Note: the PDK is modified. The flow below ran on IHP SG13G2 with a modified .lib file, in which the cells' delays, pin capacitances and power were randomly rescaled. The results are therefore not those of the original IHP SG13G2. The other PDK files (.lef, .gds, wire RC) are unchanged.

$ cat src/rtl/mem_arb_pkg.sv
// Shared types and helpers for the memory port arbiter.
//   state_e   : arbiter FSM states
//   PORT_IF / PORT_DM : grant encoding (0 = fetch, 1 = load/store)
//   cnt_width : latency counter width, clog2(latency) with a floor of 1
package mem_arb_pkg;

  typedef enum logic [1:0] {
    IDLE   = 2'd0,
    ACCESS = 2'd1,
    WAIT   = 2'd2,
    DONE   = 2'd3
  } state_e;

  localparam logic PORT_IF = 1'b0;
  localparam logic PORT_DM = 1'b1;

  function automatic int unsigned cnt_width(input int unsigned latency);
    int unsigned w;
    w = $clog2(latency);
    return (w < 32'd1) ? 32'd1 : w;
  endfunction

endpackage

$ cat src/rtl/mem_arb_grant.sv
// Combinational winner select between the fetch and load/store requesters.
// Build option: MEM_ARB_RR_EN adds the last_grant input and alternates the
// winner on simultaneous requests; without it DM always beats IF.
// Ports:
//   if_req, dm_req : pending requests
//   last_grant     : port granted last (MEM_ARB_RR_EN builds only)
//   grant_c        : winning port index (valid when any_req_c)
//   any_req_c      : at least one request pending
module mem_arb_grant
  import mem_arb_pkg::*;
(
  input  logic if_req,
  input  logic dm_req,
`ifdef MEM_ARB_RR_EN
  input  logic last_grant,
`endif
  output logic grant_c,
  output logic any_req_c
);

  // A lone requester always wins; only a tie consults the policy.
  always_comb begin
    any_req_c = if_req | dm_req;
    grant_c   = PORT_IF;
    if (if_req && dm_req) begin
`ifdef MEM_ARB_RR_EN
      grant_c = ~last_grant;
`else
      grant_c = PORT_DM;
`endif
    end else if (dm_req) begin
      grant_c = PORT_DM;
    end
  end

endmodule

$ cat src/rtl/mem_port_arbiter.sv
// Shares one fixed-latency single-port memory between the instruction-fetch
// port (IF) and the load/store port (DM). Each access runs
// IDLE -> ACCESS -> WAIT (MEM_LATENCY cycles) -> DONE, with a one-cycle done
// pulse and registered read data per requester.
// Build option: MEM_ARB_RR_EN enables round-robin tie breaking.
// Ports:
//   clk, rst                         : clock, synchronous active-high reset
//   if_req/if_addr/if_done/if_rdata  : fetch requester
//   dm_req/dm_we/dm_addr/dm_wdata/dm_done/dm_rdata : load/store requester
//   mem_en/mem_we/mem_addr/mem_wdata/mem_rdata     : memory side
//   busy                             : FSM not in IDLE
module mem_port_arbiter
  import mem_arb_pkg::*;
#(
  parameter int unsigned DATA_WIDTH  = 32,
  parameter int unsigned ADDR_WIDTH  = 32,
  parameter int unsigned MEM_LATENCY = 2
) (
  input  logic                  clk,
  input  logic                  rst,
  input  logic                  if_req,
  input  logic [ADDR_WIDTH-1:0] if_addr,
  output logic                  if_done,
  output logic [DATA_WIDTH-1:0] if_rdata,
  input  logic                  dm_req,
  input  logic                  dm_we,
  input  logic [ADDR_WIDTH-1:0] dm_addr,
  input  logic [DATA_WIDTH-1:0] dm_wdata,
  output logic                  dm_done,
  output logic [DATA_WIDTH-1:0] dm_rdata,
  output logic                  mem_en,
  output logic                  mem_we,
  output logic [ADDR_WIDTH-1:0] mem_addr,
  output logic [DATA_WIDTH-1:0] mem_wdata,
  input  logic [DATA_WIDTH-1:0] mem_rdata,
  output logic                  busy
);

  localparam int unsigned CNT_W = cnt_width(MEM_LATENCY);

  state_e                state_q,    state_d;
  logic [CNT_W-1:0]      cnt_q,      cnt_d;
  logic                  grant_q,    grant_d;
  logic [ADDR_WIDTH-1:0] addr_q,     addr_d;
  logic                  we_q,       we_d;
  logic [DATA_WIDTH-1:0] wdata_q,    wdata_d;
  logic [DATA_WIDTH-1:0] if_rdata_q, if_rdata_d;
  logic [DATA_WIDTH-1:0] dm_rdata_q, dm_rdata_d;
  logic                  if_done_q,  if_done_d;
  logic                  dm_done_q,  dm_done_d;
  logic                  mem_en_q,   mem_en_d;
  logic                  mem_we_q,   mem_we_d;
  logic                  busy_q,     busy_d;
  logic                  grant_c;
  logic                  any_req_c;
`ifdef MEM_ARB_RR_EN
  logic                  last_grant_q, last_grant_d;
`endif

  mem_arb_grant u_grant (
    .if_req     (if_req),
    .dm_req     (dm_req),
`ifdef MEM_ARB_RR_EN
    .last_grant (last_grant_q),
`endif
    .grant_c    (grant_c),
    .any_req_c  (any_req_c)
  );

  // Next-state, datapath latches and registered-output precompute.
  always_comb begin
    state_d    = state_q;
    cnt_d      = cnt_q;
    grant_d    = grant_q;
    addr_d     = addr_q;
    we_d       = we_q;
    wdata_d    = wdata_q;
    if_rdata_d = if_rdata_q;
    dm_rdata_d = dm_rdata_q;
`ifdef MEM_ARB_RR_EN
    last_grant_d = last_grant_q;
`endif

    case (state_q)
      IDLE: begin
        if (any_req_c) begin
          state_d = ACCESS;
          grant_d = grant_c;
          cnt_d   = CNT_W'(MEM_LATENCY - 32'd1);
`ifdef MEM_ARB_RR_EN
          last_grant_d = grant_c;
`endif
          if (grant_c == PORT_DM) begin
            addr_d  = dm_addr;
            we_d    = dm_we;
            wdata_d = dm_wdata;
          end else begin
            addr_d  = if_addr;
            we_d    = 1'b0;
            wdata_d = '0;
          end
        end
      end
      ACCESS: state_d = WAIT;
      WAIT: begin
        // Counter hits zero in the cycle where mem_rdata becomes valid.
        if (cnt_q == '0) begin
          state_d = DONE;
          if (!we_q) begin
            if (grant_q == PORT_DM) dm_rdata_d = mem_rdata;
            else                    if_rdata_d = mem_rdata;
          end
        end else begin
          cnt_d = cnt_q - CNT_W'(1);
        end
      end
      DONE:    state_d = IDLE;
      default: state_d = IDLE;
    endcase

    // Outputs are registered, so they are decoded from the next state.
    mem_en_d  = (state_d == ACCESS);
    mem_we_d  = (state_d == ACCESS) && we_d;
    if_done_d = (state_d == DONE) && (grant_d == PORT_IF);
    dm_done_d = (state_d == DONE) && (grant_d == PORT_DM);
    busy_d    = (state_d != IDLE);
  end

  always_ff @(posedge clk) begin
    if (rst) begin
      state_q    <= IDLE;
      cnt_q      <= '0;
      grant_q    <= PORT_IF;
      addr_q     <= '0;
      we_q       <= 1'b0;
      wdata_q    <= '0;
      if_rdata_q <= '0;
      dm_rdata_q <= '0;
      if_done_q  <= 1'b0;
      dm_done_q  <= 1'b0;
      mem_en_q   <= 1'b0;
      mem_we_q   <= 1'b0;
      busy_q     <= 1'b0;
`ifdef MEM_ARB_RR_EN
      last_grant_q <= PORT_IF;
`endif
    end else begin
      state_q    <= state_d;
      cnt_q      <= cnt_d;
      grant_q    <= grant_d;
      addr_q     <= addr_d;
      we_q       <= we_d;
      wdata_q    <= wdata_d;
      if_rdata_q <= if_rdata_d;
      dm_rdata_q <= dm_rdata_d;
      if_done_q  <= if_done_d;
      dm_done_q  <= dm_done_d;
      mem_en_q   <= mem_en_d;
      mem_we_q   <= mem_we_d;
      busy_q     <= busy_d;
`ifdef MEM_ARB_RR_EN
      last_grant_q <= last_grant_d;
`endif
    end
  end

  assign if_done   = if_done_q;
  assign if_rdata  = if_rdata_q;
  assign dm_done   = dm_done_q;
  assign dm_rdata  = dm_rdata_q;
  assign mem_en    = mem_en_q;
  assign mem_we    = mem_we_q;
  assign mem_addr  = addr_q;
  assign mem_wdata = wdata_q;
  assign busy      = busy_q;

endmodule
$ cat config.mk
export PLATFORM = ihp-sg13g2
export DESIGN_NAME = mem_port_arbiter
export DESIGN_NICKNAME = d
export VERILOG_FILES = /design/src/rtl/mem_arb_pkg.sv /design/src/rtl/mem_arb_grant.sv /design/src/rtl/mem_port_arbiter.sv
export SDC_FILE = /design/constraint.sdc
export NUM_CORES = 1
export LEC_CHECK = 0
export BUFFER_PORTS_ARGS = -buffer_cell sg13g2_buf_4
export CORE_UTILIZATION = 55
export DETAILED_ROUTE_END_ITERATION = 12
export HOLD_SLACK_MARGIN = 0.02
export LIB_FILES = /design/modified/sg13g2_stdcell_typ_1p20V_25C.lib
export PLACE_DENSITY = 0.9
export SLEW_MARGIN = 20
export SYNTH_ARGS = -nofsm -noshare
export SYNTH_HDL_FRONTEND = slang
export SYNTH_SLANG_ARGS = --single-unit
export TNS_END_PERCENT = 30
$ cat constraint.sdc
create_clock -name clk -period 3.9 [get_ports clk]
set_clock_uncertainty 0.05 [all_clocks]
set_input_delay 0.585 -clock clk [delete_from_list [all_inputs] [get_ports clk]]
set_output_delay 0.585 -clock clk [all_outputs]
set_load 0.01 [all_outputs]
$ cat ihp-sg13g2_excerpts/config.mk
# Some lines of ihp-sg13g2/config.mk
# A value set with ?= is a default, which the design's own settings replace.
export DONT_USE_CELLS += \
sg13g2_lgcp_1 \
sg13g2_sighold \
sg13g2_slgcp_1 \
sg13g2_dfrbp_2
export MIN_ROUTING_LAYER    ?= Metal2
export MAX_ROUTING_LAYER    ?= Metal5
$ cat ihp-sg13g2_excerpts/tech.lef
# Some lines of ihp-sg13g2/lef/sg13g2_tech.lef
LAYER Metal1
  TYPE ROUTING ;
  DIRECTION HORIZONTAL ;
  PITCH 0.42 ;
  WIDTH 0.16 ;
END Metal1
LAYER Metal2
  TYPE ROUTING ;
  DIRECTION VERTICAL ;
  PITCH 0.48 ;
  WIDTH 0.20 ;
END Metal2
LAYER Metal3
  TYPE ROUTING ;
  DIRECTION HORIZONTAL ;
  PITCH 0.42 ;
  WIDTH 0.20 ;
END Metal3
LAYER Metal4
  TYPE ROUTING ;
  DIRECTION VERTICAL ;
  PITCH 0.48 ;
  WIDTH 0.20 ;
END Metal4
LAYER Metal5
  TYPE ROUTING ;
  DIRECTION HORIZONTAL ;
  PITCH 0.42 ;
  WIDTH 0.20 ;
END Metal5
# Some lines of ihp-sg13g2/lef/sg13g2_stdcell.lef
SITE CoreSite
  CLASS CORE ;
  SIZE 0.48 BY 3.78 ;
END CoreSite
$ cat ihp-sg13g2_excerpts/setRC.tcl
# Some lines of ihp-sg13g2/setRC.tcl
# Resistance in kohm and capacitance in pF, per um of wire. Final timing uses extracted values instead.
set_layer_rc -layer Metal2 -resistance 2.53519E-03 -capacitance 1.69121E-04
set_layer_rc -layer Metal3 -resistance 1.54329E-03 -capacitance 1.82832E-04
set_layer_rc -layer Metal4 -resistance 6.31424E-04 -capacitance 1.66454E-04
set_layer_rc -layer Metal5 -resistance 6.84051E-04 -capacitance 8.57431E-05
set_wire_rc -signal -resistance 2.07259E-03 -capacitance 1.73072E-04
set_wire_rc -clock -resistance 2.48603E-03 -capacitance 1.44812E-04
$ cat ihp-sg13g2_excerpts/modified/cells.lib
/* modified .lib: these are not the original PDK's values */
/* An excerpt, not the whole library; the values are the modified ones that the flow read. It holds,
   for a selection of cell families, the type with the most instances after synthesis. It also
   covers part of the worst setup path after synthesis. Delay tables are given for some arcs of that
   path, cut to the rows and columns near its slews and loads. Where several tables fit an arc's
   edges, the slowest sets its delay; tables that set no delay on this path are left out. The other
   tables are samples, cut to their first index points. Other cells, attributes and tables are
   omitted. */
/* /design/modified/sg13g2_stdcell_typ_1p20V_25C.lib (modified) */
library (sg13g2_stdcell_typ_1p20V_25C) {
  delay_model : table_lookup;
  capacitive_load_unit (1,pf);
  leakage_power_unit : "1pW";
  time_unit : "1ns";
  voltage_unit : "1V";
  input_threshold_pct_fall : 50;
  input_threshold_pct_rise : 50;
  nom_voltage : 1.2;
  output_threshold_pct_fall : 50;
  output_threshold_pct_rise : 50;
  slew_lower_threshold_pct_fall : 20;
  slew_lower_threshold_pct_rise : 20;
  slew_upper_threshold_pct_fall : 80;
  slew_upper_threshold_pct_rise : 80;
  power_lut_template (POWER_7x7ds1) {
    variable_1 : input_transition_time;
    variable_2 : total_output_net_capacitance;
  }
  lu_table_template (TIMING_DELAY_7x7ds1) {
    variable_1 : input_net_transition;
    variable_2 : total_output_net_capacitance;
  }
  power_lut_template (passive_POWER_7x1ds1) {
    variable_1 : input_transition_time;
  }
  cell (sg13g2_a21oi_1) {
    area : 9.072;
    cell_leakage_power : 225.52;
    pin (Y) {
      direction : "output";
      function : "!((A1*A2)+B1)";
      timing () {
        related_pin : "A1";
        timing_sense : negative_unate;
        timing_type : combinational;
        cell_rise (TIMING_DELAY_7x7ds1) {
          index_1 ("0.0186, 0.0966");
          index_2 ("0.001, 0.0234");
          values ( \
            "0.0924131, 0.352045", \
            "0.143116, 0.415989" \
          );
        }
      }
    }
    pin (A1) {
      direction : "input";
      capacitance : 0.00349615;
    }
    pin (A2) {
      direction : "input";
      capacitance : 0.00353741;
    }
    pin (B1) {
      direction : "input";
      capacitance : 0.00333882;
    }
  }
  cell (sg13g2_buf_1) {
    area : 7.2576;
    cell_leakage_power : 121.349;
    pin (X) {
      direction : "output";
      function : "A";
    }
    pin (A) {
      direction : "input";
      capacitance : 0.002535;
    }
  }
  cell (sg13g2_buf_2) {
    area : 9.072;
    pin (X) {
      direction : "output";
      function : "A";
      timing () {
        related_pin : "A";
        timing_sense : positive_unate;
        timing_type : combinational;
        cell_rise (TIMING_DELAY_7x7ds1) {
          index_1 ("0.0186, 0.0966");
          index_2 ("0.001, 0.0468, 0.078, 0.1296");
          values ( \
            "0.0756922, 0.170373, 0.229455, 0.326589", \
            "0.126236, 0.222376, 0.281394, 0.37846" \
          );
        }
      }
    }
    pin (A) {
      direction : "input";
      capacitance : 0.00293357;
    }
  }
  cell (sg13g2_buf_4) {
    area : 14.5152;
    pin (X) {
      direction : "output";
      function : "A";
      timing () {
        related_pin : "A";
        timing_sense : positive_unate;
        timing_type : combinational;
        cell_rise (TIMING_DELAY_7x7ds1) {
          index_1 ("0.0186, 0.0966");
          index_2 ("0.001, 0.0936");
          values ( \
            "0.0956646, 0.197737", \
            "0.151959, 0.255628" \
          );
        }
      }
    }
    pin (A) {
      direction : "input";
      capacitance : 0.00414641;
    }
  }
  cell (sg13g2_dfrbpq_1) {
    area : 48.9888;
    cell_leakage_power : 1225.24;
    pin (Q) {
      direction : "output";
      function : "IQ";
      timing () {
        related_pin : "CLK";
        timing_sense : non_unate;
        timing_type : rising_edge;
        cell_rise (TIMING_DELAY_7x7ds1) {
          index_1 ("0.0186, 0.0966, 0.174");
          index_2 ("0.001, 0.0234, 0.039");
          values ( \
            "0.176633, 0.250358, 0.299305", \
            "0.219088, 0.293463, 0.342541", \
            "0.248094, 0.322332, 0.371398" \
          );
        }
      }
    }
    pin (CLK) {
      direction : "input";
      capacitance : 0.00420991;
      internal_power () {
        rise_power (passive_POWER_7x1ds1) {
          index_1 ("0.0186, 0.0966, 0.174");
          values ( \
            "0.00905838, 0.00874161, 0.00876326" \
          );
        }
      }
    }
    pin (D) {
      direction : "input";
      capacitance : 0.00215782;
    }
    pin (RESET_B) {
      direction : "input";
      capacitance : 0.00773172;
    }
    ff (IQ,IQN) {
      clear : "RESET_B'";
      clocked_on : "CLK";
      next_state : "D";
    }
  }
  cell (sg13g2_inv_1) {
    area : 5.4432;
    cell_leakage_power : 105.845;
    pin (Y) {
      direction : "output";
      function : "!(A)";
      timing () {
        related_pin : "A";
        timing_sense : negative_unate;
        timing_type : combinational;
        cell_rise (TIMING_DELAY_7x7ds1) {
          index_1 ("0.0186, 0.0966, 0.174");
          index_2 ("0.001, 0.0234");
          values ( \
            "0.0329035, 0.135835", \
            "0.0637334, 0.203806", \
            "0.0791349, 0.257648" \
          );
        }
      }
    }
    pin (A) {
      direction : "input";
      capacitance : 0.00335492;
    }
  }
  cell (sg13g2_mux2_1) {
    area : 18.144;
    cell_leakage_power : 433.557;
    pin (X) {
      direction : "output";
      function : "(!S*A0)+(S*A1)";
      timing () {
        related_pin : "S";
        timing_sense : negative_unate;
        timing_type : combinational;
        when : "(A0 * !A1)";
        cell_fall (TIMING_DELAY_7x7ds1) {
          index_1 ("0.0966, 0.174, 0.3294");
          index_2 ("0.001, 0.0234");
          values ( \
            "0.263148, 0.364135", \
            "0.295697, 0.396504", \
            "0.342386, 0.443337" \
          );
        }
      }
      internal_power () {
        related_pin : "S";
        rise_power (POWER_7x7ds1) {
          index_1 ("0.0186, 0.0966");
          index_2 ("0.001, 0.0234");
          values ( \
            "0.00925831, 0.00964652", \
            "0.00916514, 0.00953366" \
          );
        }
      }
    }
    pin (A0) {
      direction : "input";
      capacitance : 0.00339227;
    }
    pin (A1) {
      direction : "input";
      capacitance : 0.00351922;
    }
    pin (S) {
      direction : "input";
      capacitance : 0.00616138;
    }
  }
  cell (sg13g2_nand3_1) {
    area : 9.072;
    cell_leakage_power : 201.397;
    pin (Y) {
      direction : "output";
      function : "!(A*B*C)";
      timing () {
        related_pin : "A";
        timing_sense : negative_unate;
        timing_type : combinational;
        cell_rise (TIMING_DELAY_7x7ds1) {
          index_1 ("0.0186, 0.0966");
          index_2 ("0.001, 0.0234");
          values ( \
            "0.0322794, 0.112628", \
            "0.0621107, 0.166784" \
          );
        }
      }
    }
    pin (A) {
      direction : "input";
      capacitance : 0.00368611;
    }
    pin (B) {
      direction : "input";
      capacitance : 0.00385215;
    }
    pin (C) {
      direction : "input";
      capacitance : 0.00381334;
    }
  }
  cell (sg13g2_nor2b_1) {
    area : 9.072;
    cell_leakage_power : 260.516;
    pin (Y) {
      direction : "output";
      function : "!(A+!B_N)";
      internal_power () {
        related_pin : "B_N";
        rise_power (POWER_7x7ds1) {
          index_1 ("0.0186, 0.0966, 0.174");
          index_2 ("0.001, 0.0234");
          values ( \
            "0.00301243, 0.00312791", \
            "0.00294364, 0.00309146", \
            "0.00292062, 0.00305638" \
          );
        }
      }
    }
    pin (A) {
      direction : "input";
      capacitance : 0.00447292;
    }
    pin (B_N) {
      direction : "input";
      capacitance : 0.00346687;
    }
  }
  cell (sg13g2_nor3_1) {
    area : 9.072;
    pin (Y) {
      direction : "output";
      function : "!(A+B+C)";
      timing () {
        related_pin : "C";
        timing_sense : negative_unate;
        timing_type : combinational;
        cell_rise (TIMING_DELAY_7x7ds1) {
          index_1 ("0.0186, 0.0966");
          index_2 ("0.001, 0.0234");
          values ( \
            "0.0582682, 0.271257", \
            "0.0847237, 0.302439" \
          );
        }
        cell_fall (TIMING_DELAY_7x7ds1) {
          index_1 ("0.0966, 0.174");
          index_2 ("0.001, 0.0234");
          values ( \
            "0.0502688, 0.12661", \
            "0.0633989, 0.163014" \
          );
        }
      }
    }
    pin (A) {
      direction : "input";
      capacitance : 0.0046068;
    }
    pin (B) {
      direction : "input";
      capacitance : 0.00462406;
    }
    pin (C) {
      direction : "input";
      capacitance : 0.0044351;
    }
  }
  cell (sg13g2_o21ai_1) {
    area : 9.072;
    cell_leakage_power : 178.562;
    pin (Y) {
      direction : "output";
      function : "!((A1+A2)*B1)";
      timing () {
        related_pin : "A1";
        timing_sense : negative_unate;
        timing_type : combinational;
        cell_rise (TIMING_DELAY_7x7ds1) {
          index_1 ("0.0186, 0.0966");
          index_2 ("0.001, 0.0234, 0.039");
          values ( \
            "0.0748625, 0.250462, 0.370702", \
            "0.10679, 0.286756, 0.407313" \
          );
        }
      }
    }
    pin (A1) {
      direction : "input";
      capacitance : 0.00451788;
    }
    pin (A2) {
      direction : "input";
      capacitance : 0.0044764;
    }
    pin (B1) {
      direction : "input";
      capacitance : 0.0043009;
    }
  }
  cell (sg13g2_or4_1) {
    area : 14.5152;
    cell_leakage_power : 223.396;
    pin (X) {
      direction : "output";
      function : "(A+B+C+D)";
      timing () {
        related_pin : "A";
        timing_sense : positive_unate;
        timing_type : combinational;
        cell_rise (TIMING_DELAY_7x7ds1) {
          index_1 ("0.0186, 0.0966, 0.174");
          index_2 ("0.001, 0.0234, 0.039");
          values ( \
            "0.117537, 0.238712, 0.315594", \
            "0.192496, 0.313405, 0.390313", \
            "0.244294, 0.367352, 0.44398" \
          );
        }
      }
    }
    pin (A) {
      direction : "input";
      capacitance : 0.00326069;
    }
    pin (B) {
      direction : "input";
      capacitance : 0.00314641;
    }
    pin (C) {
      direction : "input";
      capacitance : 0.00310513;
    }
    pin (D) {
      direction : "input";
      capacitance : 0.00300169;
    }
  }
  cell (sg13g2_tiehi) {
    area : 7.2576;
    cell_leakage_power : 81.8732;
    pin (L_HI) {
      direction : "output";
      function : "1";
    }
  }
  cell (sg13g2_xnor2_1) {
    area : 14.5152;
    cell_leakage_power : 410.958;
    pin (Y) {
      direction : "output";
      function : "!(A^B)";
      timing () {
        related_pin : "A";
        timing_sense : non_unate;
        timing_type : combinational;
        cell_rise (TIMING_DELAY_7x7ds1) {
          index_1 ("0.0186, 0.0966");
          index_2 ("0.001, 0.0234");
          values ( \
            "0.100089, 0.343004", \
            "0.150766, 0.402193" \
          );
        }
      }
    }
    pin (A) {
      direction : "input";
      capacitance : 0.00792672;
    }
    pin (B) {
      direction : "input";
      capacitance : 0.00717452;
    }
  }
}
Results with the modified .lib:
Cells and area after synthesis, for the excerpt's cell types

Cells by type:

| library cell     | count | area of all instances (µm²) |
|---|---|---|
| dfrbpq_1         | 138   | 6,760.5 |
| nor2b_1          | 97    | 880.0 |
| mux2_1           | 94    | 1,705.5 |
| a21oi_1          | 69    | 626.0 |
| nor3_1           | 66    | 598.8 |
| nand3_1          | 33    | 299.4 |
| o21ai_1          | 33    | 299.4 |
| buf_1            | 27    | 196.0 |
| buf_2            | 22    | 199.6 |
| buf_4            | 5     | 72.6 |
| inv_1            | 2     | 10.9 |
| or4_1            | 1     | 14.5 |
| xnor2_1          | 1     | 14.5 |
| tiehi            | 1     | 7.3 |
| other types (13) | 25    | 426.4 |
| all cells        | 614   | 12,111.1 |

Worst setup path after synthesis, arc by arc

OpenSTA, ideal clock, no wires.

Path type: input-to-reg
Input arrival: 0.5850 ns

Arcs:

| library cell | arc    | edge in and out | input slew (ns) | fanout | load capacitance (pF) | arc delay (ns) | output arrival (ns) |
|---|---|---|---|---|---|---|---|
| buf_2        | A to X | rise to rise    | 0.0000          | 5      | 0.0172                | 0.0969         | 0.6819 |
| buf_4        | A to X | rise to rise    | 0.0618          | 10     | 0.0488                | 0.1800         | 0.8619 |
| buf_2        | A to X | rise to rise    | 0.0885          | 10     | 0.0525                | 0.2278         | 1.0897 |
| mux2_1       | S to X | rise to fall    | 0.1564          | 1      | 0.0043                | 0.3032         | 1.3929 |
| nor3_1       | C to Y | fall to rise    | 0.0589          | 1      | 0.0046                | 0.1061         | 1.4990 |
| nor3_1       | C to Y | rise to fall    | 0.1151          | 1      | 0.0022                | 0.0577         | 1.5568 |

Arrival: 1.5568 ns
Data required time: 3.6968 ns
Setup slack: 2.1400 ns

Results with the modified .lib:
==> flow_summary.yaml <==
global_routing:
  grt_pass1_vias: 6263
  grt_max_degree: 17
  gr-usage-all-layers: 0.1267
  grt_overflow_total: 0
  antenna_found_initial: 0
  grt_pass1_wl_mm: 47.75
outcome:
  status: "complete, but fails checks"
  violations: "max-fanout violations"
sta:
  grt_setup_unrepaired: "no"
  whs_ps: 229.4
  maxSlewViolCount: 0
  finalCritPeriodShare: 0.5917
  slew_headroom: 0.7879
  tightest_slew_ps: 531.9
  final-hold-violation-count: 0
  finalSetupTns_ps: 0
  setup_violations: 0
  max_freq_mhz: 433.3
  drv_fanout: 1
  fin_crit_ps: 2308
worst_setup_path:
  required_ps: 4250
  worst_setup_path_end_kind: "flip-flop"
  worst-path-max-fanout: 8
  crit_slowest_cell: "nor4_2"
  criticalPathCategory: "reg2reg"
  worstPathArrival_ps: 2660
  start_kind: "flip-flop"
  cp-startpoint: "state_q[0]$_SDFF_PP0_"
  crit_top_cell: "buf_1"
  critical_path.max_stage_delay_ps: 440
  r2r-start: "state_q[0]$_SDFF_PP0_"
  cp_cell_sequence: "nand2b_2 > nor4_2 > buf_1 > buf_1 > mux2_1"
cells_and_area:
  fill_cells: 650
  final_cell_area_mm2: 0.01851
  diodes: 0
  nets: 1222
  drive_gt1_frac: 0.3008
  synthToLayoutAreaGrowth_pct: 52.84
  fin_util: 0.8717
place:
  routabilityCongestion: 0.5548
  hpwl_mm: 23.64
  postPlaceCellArea_mm2: 0.01686
  numPortBuffers: 265
power:
  p_total_w: 0.004093
  peakVddDrop_mv: 3.071
  p_leak_nw: 560.6
  p_per_area_mw_per_mm2: 221.1
floorplanning:
  tapCellCount: 0
  coreArea_mm2: 0.02124
  start_util: 0.5703
  boundaryPins: 266
  die_area_mm2: 0.03363
  die_w_um: 183.4
  die_y_um: 183.4
  rows: 38
clock_network:
  cts_setup_buffers: 0
  cts_resized: 0
  htreeDepth: 5
  cts_tree: "built"
  cts_buffers: 49
  clkLatencyLatePin_ps: 550
  clockRootBuffer: "buf_8"
  cts.sinks: 138
  clock_path_buffers: 3
  ctsHoldBuffers: 0
  path_clk_slew_ps: 40
drt:
  wl_metal2_mm: 17.66
  post-route-drc-count: 0
  post_drt_wl_per_cell_um: 29.14
  vias: 6061
  wl_metal4_mm: 1.239
  via_per_inst: 5.525
  antenna_left: 0
  wl_metal3_mm: 13.07
  drt_iter0_drc: 503
  firstDrtPassIters: 5
  drt-total-wl_mm: 31.97
synthesis:
  synth_cells: 614
  synth_comb_area_leader: "simple AND/OR/NAND/NOR gates"
  synthTopCellsByArea: "dfrbpq_1 56%, mux2_1 14%, nor2b_1 7.3%, a21oi_1 5.2%, nor3_1 4.9%"
  synth_top_area_frac: 0.5582
  ys_seq_elements: 138
  yosys.area.top_type: "dfrbpq_1"
  yosys.cell_types.count: 27
  avgSynthCellArea_um2: 19.72
  yosys_most_used_dff: "dfrbpq_1"
  synth-xor-area-share: 0.001199
  seq_area_frac_synth: 0.5582
  netlist_area_mm2: 0.01211
  synthSimpleGateAreaFrac: 0.1597
  synth_mux_area_frac: 0.1441
  ys_warn_count: 1
  synth_compound_area_frac: 0.07745
flow_run:
  drv_cap: 0
hold_path:
  hold_class: "in2reg"
  hp-start: "dm_we"
## registers in the layout, indices dropped and copies added (netlist names), 2 cells and up
signal     count
if_rdata      32
dm_rdata      32
state_q        2
mem_wdata     32
mem_addr      32
## cells in the mapped netlist, types with 4 or more instances
cell type / number
nor3_1: 66
o21ai_1: 33
mux2_1: 94
buf_4: 5
dfrbpq_1: 138
nor2_1: 4
buf_2: 22
buf_1: 27
nor2b_1: 97
buf_8: 6
nand3_1: 33
a21oi_1: 69
## final timing paths
kind | end | slack, ps | depth (start not counted)
worst max-delay path | if_rdata[24]$_SDFFE_PP0P_ | 1590 | 5
worst min-delay path | mem_we$_SDFF_PP0_ | 230 | 3
worst max register to register | if_rdata[24]$_SDFFE_PP0P_ | 1590 | 5
worst min register to register | if_done$_SDFF_PP0_ | 350 | 1
## kinds of logic (layout without fill, tap and decap cells)
family,count (synthesis),after routing
AND/OR/NAND/NOR,211,211
flip-flops,138,138
AO/OA/AOI/OAI,103,103
multiplexers,96,96
buffers and inverters,64,410
other,1,138
XOR/XNOR,1,1
## cell type report
type	count	area, um2	area share
flip-flops and latches	138	6760	0.3652
multi-input cells	411	4632	0.2502
repair buffers	349	4456	0.2407
clock buffers	59	1649	0.08910
tie cells	138	1002	0.05411
inverters	2	10.89	0.0005881
## layout by cell type (no fill, tap or decap)
cell | Yosys | routed
nor2b_1 | 97 | 97
nor3_1 | 66 | 66
buf_4 | 5 | 275
xnor2_1 | 1 | 1
a21oi_1 | 69 | 69
dfrbpq_1 | 138 | 138
nand2b_1 | 2 | 2
nand3_1 | 33 | 33
mux2_1 | 94 | 94
nand3b_1 | 1 | 1
o21ai_1 | 33 | 33
tiehi | 1 | 138
nor2_1 | 4 | 4
nand2_1 | 2 | 2
nand2b_2 | 1 | 1
mux2_2 | 2 | 2
buf_16 | 2 | 16
buf_1 | 27 | 84
nor2_2 | 1 | 1
or2_1 | 1 | 1
or2_2 | 1 | 1
nor4_2 | 1 | 1
inv_1 | 2 | 2
a21o_1 | 1 | 1
or4_1 | 1 | 1
buf_8 | 6 | 33
## stage by stage
step,std cells,setup WS (ps)
5_1_grt,1097,1370
3_3_place_gp,1038,1386
3_5_place_dp,1038,1301
4_1_cts,1097,1571
6_report,1097,1592
2_1_floorplan,751,2140
## critical path, delay by kind of cell, from the launching register on
family / cells / cell delay, ps
buffers and inverters: 2 / 770
DFF: 1 / 290
muxes: 1 / 380
and+or+nand+nor: 2 / 660
## power by group
| group | switching (W) | internal, W |
|---|---|---|
| registers | 0.0000683 | 0.00172 |
| clock network | 0.000635 | 0.000988 |
| logic | 0.000394 | 0.000283 |
| total | 0.00110 | 0.00300 |
## per-layer routing
metal,track usage,part of all wire,vias to the layer above
Metal1,-,-,3067
Metal2,0.3437,0.55,2814
Metal3,0.1797,0.41,178
Metal4,0.002137,0.039,2
Metal5,0,0,-
No activity file was read; power rests on OpenSTA's default activity.
